File: src/rtl/cpu_types_pkg.sv
// cpu_types_pkg: shared word, FSM state and address-split types for the instruction cache
package cpu_types_pkg;
    typedef logic [31:0] word_t;
    typedef enum logic {IDLE = 1'b0, FILL = 1'b1} icache_state_t;
    localparam int ICACHE_IDX_W = 3;
    localparam int ICACHE_BLK_W = 1;
    typedef struct packed {
        logic [29-ICACHE_IDX_W-ICACHE_BLK_W:0] tag;
        logic [ICACHE_IDX_W-1:0]               idx;
        logic [ICACHE_BLK_W-1:0]               blkoff;
        logic [1:0]                            bytoff;
    } icachef_t;
endpackage

File: src/rtl/icache_nway_if.sv
// icache_nway_if: datapath-side and memory-side instruction cache interfaces
//   datapath_cache_if: imemREN/imemaddr request, ihit/imemload response
//   caches_if:         iREN/iaddr request, iwait/iload response
interface datapath_cache_if;
    import cpu_types_pkg::*;
    logic  imemREN;
    word_t imemaddr;
    logic  ihit;
    word_t imemload;
    modport icache (input imemREN, imemaddr, output ihit, imemload);
    modport dp (output imemREN, imemaddr, input ihit, imemload);
endinterface

interface caches_if;
    import cpu_types_pkg::*;
    logic  iREN;
    word_t iaddr;
    logic  iwait;
    word_t iload;
    modport icache (input iwait, iload, output iREN, iaddr);
    modport mem (input iREN, iaddr, output iwait, iload);
endinterface

File: src/rtl/icache_way.sv
// icache_way: one way of valid/tag/data frames with a combinational tag-match read port
//   rd_idx/rd_tag/rd_off in -> rd_valid/rd_match/rd_data out
//   wr_en writes wr_data into frame wr_idx word wr_off; fill_done validates the frame with fill_tag
module icache_way
    import cpu_types_pkg::*;
#(
    parameter int NSETS    = 8,
    parameter int BLKWORDS = 2,
    parameter int IDX_W    = 3,
    parameter int BO_W     = 1,
    parameter int TAG_W    = 26
) (
    input  logic             CLK,
    input  logic             nRST,
    input  logic [IDX_W-1:0] rd_idx,
    input  logic [TAG_W-1:0] rd_tag,
    input  logic [BO_W-1:0]  rd_off,
    output logic             rd_valid,
    output logic             rd_match,
    output word_t            rd_data,
    input  logic             wr_en,
    input  logic [IDX_W-1:0] wr_idx,
    input  logic [BO_W-1:0]  wr_off,
    input  word_t            wr_data,
    input  logic             fill_done,
    input  logic [TAG_W-1:0] fill_tag
);
    logic [NSETS-1:0] valid_q, valid_d;
    logic [TAG_W-1:0] tag_q [NSETS];
    word_t            data_q [NSETS][BLKWORDS];

    assign rd_valid = valid_q[rd_idx];
    assign rd_match = rd_valid && tag_q[rd_idx] == rd_tag;
    assign rd_data  = data_q[rd_idx][rd_off];

    always_comb begin
        valid_d = valid_q;
        if (fill_done) valid_d[wr_idx] = 1'b1;
    end

    always_ff @(posedge CLK or negedge nRST) begin
        if (!nRST) valid_q <= '0;
        else       valid_q <= valid_d;
    end

    // data and tags are only meaningful behind a valid bit, so they skip reset
    always_ff @(posedge CLK) begin
        if (wr_en) data_q[wr_idx][wr_off] <= wr_data;
        if (fill_done) tag_q[wr_idx] <= fill_tag;
    end
endmodule

File: src/rtl/icache_nway.sv
// icache_nway: read-only 1/2-way set-associative instruction cache with LRU and block fill FSM
//   CLK, nRST     clock and asynchronous active-low reset
//   dcif (icache) imemREN/imemaddr in, ihit/imemload out (combinational hit)
//   cif  (icache) iwait/iload in, iREN/iaddr out (registered)
//   ICACHE_STATS_EN adds internal saturating hit_count/miss_count counters
module icache_nway
    import cpu_types_pkg::*;
#(
    parameter int NWAYS    = 2,
    parameter int NSETS    = 8,
    parameter int BLKWORDS = 2
) (
    input  logic             CLK,
    input  logic             nRST,
    datapath_cache_if.icache dcif,
    caches_if.icache         cif
);
    localparam int IDX_W   = $clog2(NSETS);
    localparam int BLK_W   = $clog2(BLKWORDS);
    localparam int BO_W    = BLK_W > 0 ? BLK_W : 1;
    localparam int TAG_W   = 30 - IDX_W - BLK_W;
    localparam int IDX_LSB = BLK_W + 2;
    localparam int TAG_LSB = IDX_W + BLK_W + 2;

    icache_state_t    state_q, state_d;
    logic [TAG_W-1:0] tag_q, tag_d, req_tag;
    logic [IDX_W-1:0] idx_q, idx_d, req_idx;
    logic [BO_W-1:0]  k_q, k_d, req_off;
    logic             vic_q, vic_d, iren_q, iren_d;
    word_t            iaddr_q, iaddr_d;
    logic [NSETS-1:0] lru_q, lru_d;
    logic [1:0]       match, valid;
    word_t            rdata [2];
    logic             hit, hit_way, victim, beat, last;

    assign req_tag = dcif.imemaddr[31:TAG_LSB];
    assign req_idx = dcif.imemaddr[TAG_LSB-1:IDX_LSB];
    assign req_off = BO_W'(dcif.imemaddr >> 2) & BO_W'(BLKWORDS - 1);

    // absent second way looks full and never matches, keeping the 2-entry vectors uniform
    for (genvar w = 0; w < 2; w++) begin : g_way
        if (w < NWAYS) begin : g_on
            icache_way #(
                .NSETS(NSETS), .BLKWORDS(BLKWORDS), .IDX_W(IDX_W), .BO_W(BO_W), .TAG_W(TAG_W)
            ) u_way (
                .CLK(CLK), .nRST(nRST),
                .rd_idx(req_idx), .rd_tag(req_tag), .rd_off(req_off),
                .rd_valid(valid[w]), .rd_match(match[w]), .rd_data(rdata[w]),
                .wr_en(beat && vic_q == 1'(w)), .wr_idx(idx_q), .wr_off(k_q), .wr_data(cif.iload),
                .fill_done(beat && last && vic_q == 1'(w)), .fill_tag(tag_q)
            );
        end else begin : g_off
            assign valid[w] = 1'b1;
            assign match[w] = 1'b0;
            assign rdata[w] = '0;
        end
    end

    assign hit     = dcif.imemREN && state_q == IDLE && |match;
    assign hit_way = match[1];
    assign beat    = state_q == FILL && !cif.iwait;
    assign last    = k_q == BO_W'(BLKWORDS - 1);
    assign victim  = NWAYS == 1 ? 1'b0 : !valid[0] ? 1'b0 : !valid[1] ? 1'b1 : lru_q[req_idx];

    assign dcif.ihit     = hit;
    assign dcif.imemload = hit ? rdata[hit_way] : '0;
    assign cif.iREN      = iren_q;
    assign cif.iaddr     = iaddr_q;

    always_comb begin
        state_d = state_q;
        tag_d   = tag_q;
        idx_d   = idx_q;
        k_d     = k_q;
        vic_d   = vic_q;
        lru_d   = lru_q;
        if (state_q == IDLE && dcif.imemREN && !hit) begin
            state_d = FILL;
            tag_d   = req_tag;
            idx_d   = req_idx;
            k_d     = '0;
            vic_d   = victim;
        end
        if (hit) lru_d[req_idx] = ~hit_way;
        if (beat) begin
            k_d = last ? '0 : k_q + 1'b1;
            if (last) begin
                state_d       = IDLE;
                lru_d[idx_q]  = ~vic_q;
            end
        end
        if (NWAYS == 1) lru_d = '0;
        // the memory request is registered from next-state so it lines up with the FILL cycles
        iren_d  = state_d == FILL;
        iaddr_d = iren_d ? (32'(tag_d) << TAG_LSB) | (32'(idx_d) << IDX_LSB) | (32'(k_d) << 2) : '0;
    end

    always_ff @(posedge CLK or negedge nRST) begin
        if (!nRST) begin
            state_q <= IDLE;
            tag_q   <= '0;
            idx_q   <= '0;
            k_q     <= '0;
            vic_q   <= 1'b0;
            lru_q   <= '0;
            iren_q  <= 1'b0;
            iaddr_q <= '0;
        end else begin
            state_q <= state_d;
            tag_q   <= tag_d;
            idx_q   <= idx_d;
            k_q     <= k_d;
            vic_q   <= vic_d;
            lru_q   <= lru_d;
            iren_q  <= iren_d;
            iaddr_q <= iaddr_d;
        end
    end

`ifdef ICACHE_STATS_EN
    logic [31:0] hit_count_q, hit_count_d, miss_count_q, miss_count_d;

    always_comb begin
        hit_count_d  = hit && ~&hit_count_q ? hit_count_q + 32'd1 : hit_count_q;
        miss_count_d = state_q == IDLE && state_d == FILL && ~&miss_count_q ? miss_count_q + 32'd1 : miss_count_q;
    end

    always_ff @(posedge CLK or negedge nRST) begin
        if (!nRST) begin
            hit_count_q  <= '0;
            miss_count_q <= '0;
        end else begin
            hit_count_q  <= hit_count_d;
            miss_count_q <= miss_count_d;
        end
    end
`else
`endif
endmodule

File: src/flat_wrapper.sv
// flat-port wrapper written by rule: the top's interface ports become plain ports
module icache_nway_flat import cpu_types_pkg::*;
#(
    parameter int NWAYS    = 2,
    parameter int NSETS    = 8,
    parameter int BLKWORDS = 2
)
  (CLK, nRST, dcif_imemREN, dcif_imemaddr, dcif_ihit, dcif_imemload, cif_iwait, cif_iload, cif_iREN, cif_iaddr);
  datapath_cache_if dcif_i ();
  caches_if cif_i ();
  input  logic CLK;
  input  logic nRST;
  input wire logic [$bits(dcif_i.imemREN)-1:0] dcif_imemREN;
  input wire logic [$bits(dcif_i.imemaddr)-1:0] dcif_imemaddr;
  output wire logic [$bits(dcif_i.ihit)-1:0] dcif_ihit;
  output wire logic [$bits(dcif_i.imemload)-1:0] dcif_imemload;
  input wire logic [$bits(cif_i.iwait)-1:0] cif_iwait;
  input wire logic [$bits(cif_i.iload)-1:0] cif_iload;
  output wire logic [$bits(cif_i.iREN)-1:0] cif_iREN;
  output wire logic [$bits(cif_i.iaddr)-1:0] cif_iaddr;
  assign dcif_i.imemREN = dcif_imemREN;
  assign dcif_i.imemaddr = dcif_imemaddr;
  assign dcif_ihit = dcif_i.ihit;
  assign dcif_imemload = dcif_i.imemload;
  assign cif_i.iwait = cif_iwait;
  assign cif_i.iload = cif_iload;
  assign cif_iREN = cif_i.iREN;
  assign cif_iaddr = cif_i.iaddr;
  icache_nway #(.NWAYS(NWAYS), .NSETS(NSETS), .BLKWORDS(BLKWORDS)) u_core (.CLK(CLK), .nRST(nRST), .dcif(dcif_i), .cif(cif_i));
endmodule
File: config.mk
export PLATFORM = asap7
export DESIGN_NAME = icache_nway_flat
export DESIGN_NICKNAME = d
export VERILOG_FILES = /design/src/rtl/cpu_types_pkg.sv /design/src/rtl/icache_nway_if.sv /design/src/rtl/icache_way.sv /design/src/rtl/icache_nway.sv /design/src/flat_wrapper.sv
export SDC_FILE = /design/constraint.sdc
export NUM_CORES = 2
export LEC_CHECK = 0
export BUFFER_PORTS_ARGS = -buffer_cell BUFx2_ASAP7_75t_R
export CAP_MARGIN = 10
export CORE_MARGIN = 3
export CORE_UTILIZATION = 57
export CORNER = BC
export CTS_CLUSTER_SIZE = 40
export DETAILED_ROUTE_END_ITERATION = 8
export GPL_ROUTABILITY_DRIVEN = 0
export PLACE_DENSITY = 0.79
export REMOVE_ABC_BUFFERS = 1
export SLEW_MARGIN = 20
export SYNTH_ARGS = -nofsm -noshare
export SYNTH_HDL_FRONTEND = slang
export SYNTH_SLANG_ARGS = --single-unit
File: constraint.sdc
# times in ps, capacitances in fF
create_clock -name CLK -period 350 [get_ports CLK]
set_input_delay 35 -clock CLK [delete_from_list [all_inputs] [get_ports CLK]]
set_output_delay 35 -clock CLK [all_outputs]
set_load 10 [all_outputs]
==> impl_metrics.py <==
metrics = {
    "status": {
        "status": "complete, but fails checks",
        "violations": "setup timing",
    },
    "job": {
        "cap_violations": 0,
    },
    "routing": {
        "dr.pass1.iters": 4,
        "dr.first_iter.drc_count": 2158,
        "finalWirelength_mm": 27.7,
        "wl_per_cell_um": 3.51,
        "ant_nets": 0,
        "vias_per_cell": 9.15,
        "vias": 72311,
        "route.detailed.drc": 0,
    },
    "critical_path": {
        "crit_required_ps": 315,
        "start_kind": "flop",
        "max_stage_delay_ps": 42,
        "slowest_stage": "DFFHQNx1",
        "critPathLaunch": "u_core.g_way[1].g_on.u_way.tag_q[7][1]",
        "path_common_cell": "BUFx6f",
        "critPathMaxFanout": 7,
        "critPathArrivalTime_ps": 407,
        "worstSetupPathType": "flop to output port",
        "path_cells": "NAND2x1, OA211x2, OR3x1, AO33x2, AO21x1, OR5x1, OR4x1, BUFx6f, BUFx12f, AOI211x1, OA21x2, BUFx6f",
        "r2r-start": "u_core.g_way[1].g_on.u_way.tag_q[5][1]",
        "endpoint_kind": "output port",
    },
    "floorplan": {
        "fp.dieW_um": 47.6,
        "core-area_um2": 1720,
        "die-area_um2": 2270,
        "io_pins": 134,
        "die_y_um": 47.6,
        "num_rows": 153,
        "initial_core_util_pct": 57.5,
    },
    "global_route": {
        "grt_pass1_vias": 61627,
        "overflow": 0,
        "grt_max_degree": 73,
        "grt_use_total_pct": 13.9,
        "grt_pass1_wl_mm": 39.2,
    },
    "clock_tree": {
        "cts_tree": "done",
        "ctsLongestPathBuffers": 3,
        "htreeDepth": 3,
        "clock_sinks": 1526,
        "cts.reportedPaths.clkPinSlew_ps": 20,
        "numCtsBuffers": 78,
        "worstSkewPairLatency_ps": 89,
        "clock_tree.root_cell": "BUFx8",
    },
    "timing": {
        "fin_crit_sh_pct": 126,
        "rsz0062_at_grt": "yes",
        "period_needed_ps": 442,
        "fmax_mhz": 2260,
        "hold_slack_ps": 5.59,
        "finalMaxSlewViolations": 0,
        "tightest_slew_ps": 167,
        "hold_violations": 0,
        "setup_viol": 34,
        "slew_headroom_pct": 47.9,
        "finalWorstSetupSlack_ps": -92.3,
        "skew_ps": 10.9,
    },
    "layout": {
        "final_cell_area_um2": 1060,
        "drive_gt1_share_pct": 32.8,
        "multi_input_area_um2": 476,
        "syn2layout_area_growth_pct": 7.60,
        "post-route-util_pct": 61.9,
        "diodes": 0,
        "final_nets": 7525,
        "seqCellArea_um2": 453,
        "fillers": 7938,
    },
    "synthesis": {
        "synth_warnings": 1,
        "yosys.cell_count.top_type": "DFFHQNx1",
        "ys_seq_area_share_pct": 45.8,
        "synth_top_area_share_pct": 42.5,
        "ys_ff_latch": 1526,
        "async_flop_share_pct": 5.64,
        "syn_inst": 7215,
        "synth_common_cells": "DFFHQNx1 (1440), AO21x1 (1186), NOR2x1 (1059)",
        "synth.distinct_cells": 45,
        "synth_area_um2": 988,
        "synthFlopType": "DFFHQNx1",
        "synth_area_leader_cell": "DFFHQNx1",
        "syn_avg_cell_area_um2": 0.137,
        "synthTopCellsByArea": "DFFHQNx1 (42%), AO21x1 (10%), NOR2x1 (9.4%)",
    },
    "placement": {
        "hpwl_mm": 17.9,
        "place_area_um2": 1010,
        "port_buffers": 129,
        "place_ws_ps": -71.4,
    },
    "power": {
        "power.density_nw_per_um2": 27400,
        "ir_drop_mv": 10.2,
        "cellLeakagePower_uw": 0.655,
        "finalPower_uw": 29100,
    },
    "min_path": {
        "hp-class": "input port to flop",
        "hold_path_startpoint": "cif_iload[8]",
    },
}
[per-stage QoR]
stage | TNS [ps] | cells
floorplan | -132752 | 6587
global placement | -3359 | 7558
detailed placement | -3559 | 7558
CTS | -2982 | 7896
global route | -3096 | 7904
finish | -2802 | 7904
[flip-flops by register name, indices dropped and copies added (netlist names)]
signal                           flops
u_core.g_way.g_on.u_way.data_q    1024
u_core.g_way.g_on.u_way.tag_q      416
u_core.cif.iaddr                    30
u_core.tag_q                        26
u_core.g_way.g_on.u_way.valid_q     16
u_core.lru_q                         8
u_core.idx_q                         3
u_core.k_q                           1
u_core.state_q                       1
u_core.vic_q                         1
[cell usage in the layout (no fill, tap or decap), drive strengths merged, types with 22 or more instances in the layout]
cell type / instances
OA222: 53
NAND2: 524
TIEHI: 86
DFFASRHQN: 86
OAI22: 46
AND2: 230
INV: 233
AND4: 36
DFFHQN: 1440
AO32: 38
OA211: 281
AND3: 44
OA21: 560
AOI211: 50
OR3: 130
NOR3: 22
OR2: 32
OAI21: 39
OR4: 49
NOR2: 1059
AO21: 1186
BUF: 902
OA33: 84
OA22: 207
[final timing paths]
check	cells past startpoint	slack, ps	to
setup reg to reg	14	-0.1	u_core.cif.iaddr[24]
hold / removal	3	6	u_core.g_way[0].g_on.u_way.data_q[4][8]
hold reg to reg	1	38	u_core.g_way[1].g_on.u_way.valid_q[1]
min in group asynchronous	7	19	u_core.tag_q[24]
setup / recovery	12	-92	dcif_imemload[19]
max in group asynchronous	8	268	u_core.g_way[0].g_on.u_way.valid_q[3]
[critical path, delay by kind of cell, from the launching register on]
| kind | cells | cell delay, ps |
|---|---|---|
| AOI/OAI and AO/OA | 5 | 110 |
| buffers and inverters | 3 | 57 |
| DFF | 1 | 42 |
| and+or+nand+nor | 4 | 89 |
[area by class of cell]
type                       instances  area share [%]
clock inverter                    32           0.366
multi-input combinational       4769            44.7
inverter                         204           0.850
tap                              383            1.05
sequential                      1526            42.5
clock buffer                     112            2.84
tie                               88           0.362
timing repair buffer             790            7.24
[logic make-up after synthesis]
logic type      synth area share, %
compound gates                 28.0
other cells                 0.00885
flops                          45.8
buf+inv                        6.25
xor+xnor                      0.308
simple gates                   19.6
[timing repair]
item,CTS,global route
resized for setup,94,21
cloned,2,3
hold buffers,176,0
hold endpoints to repair,1095,0
endpoints found under the setup margin,33,39
pin swaps,19,16
setup buffers,16,6
[layer usage]
layer / global-route usage, % / up-vias / wire [µm]
M4: 4.52 / 586 / 4830
M6: 0 / 6 / 12
M7: 0.0219 / - / 7
M2: 32.7 / 39507 / 8970
M1: - / 25340 / -
M3: 27.7 / 6852 / 13100
M5: 2.86 / 20 / 842
[report_power, final]
| group | switching [µW] | internal (µW) |
|---|---|---|
| registers | 2230 | 12300 |
| logic | 4150 | 5500 |
| clock network | 2450 | 2500 |
Note: power is estimated with default switching activity, not from simulation.
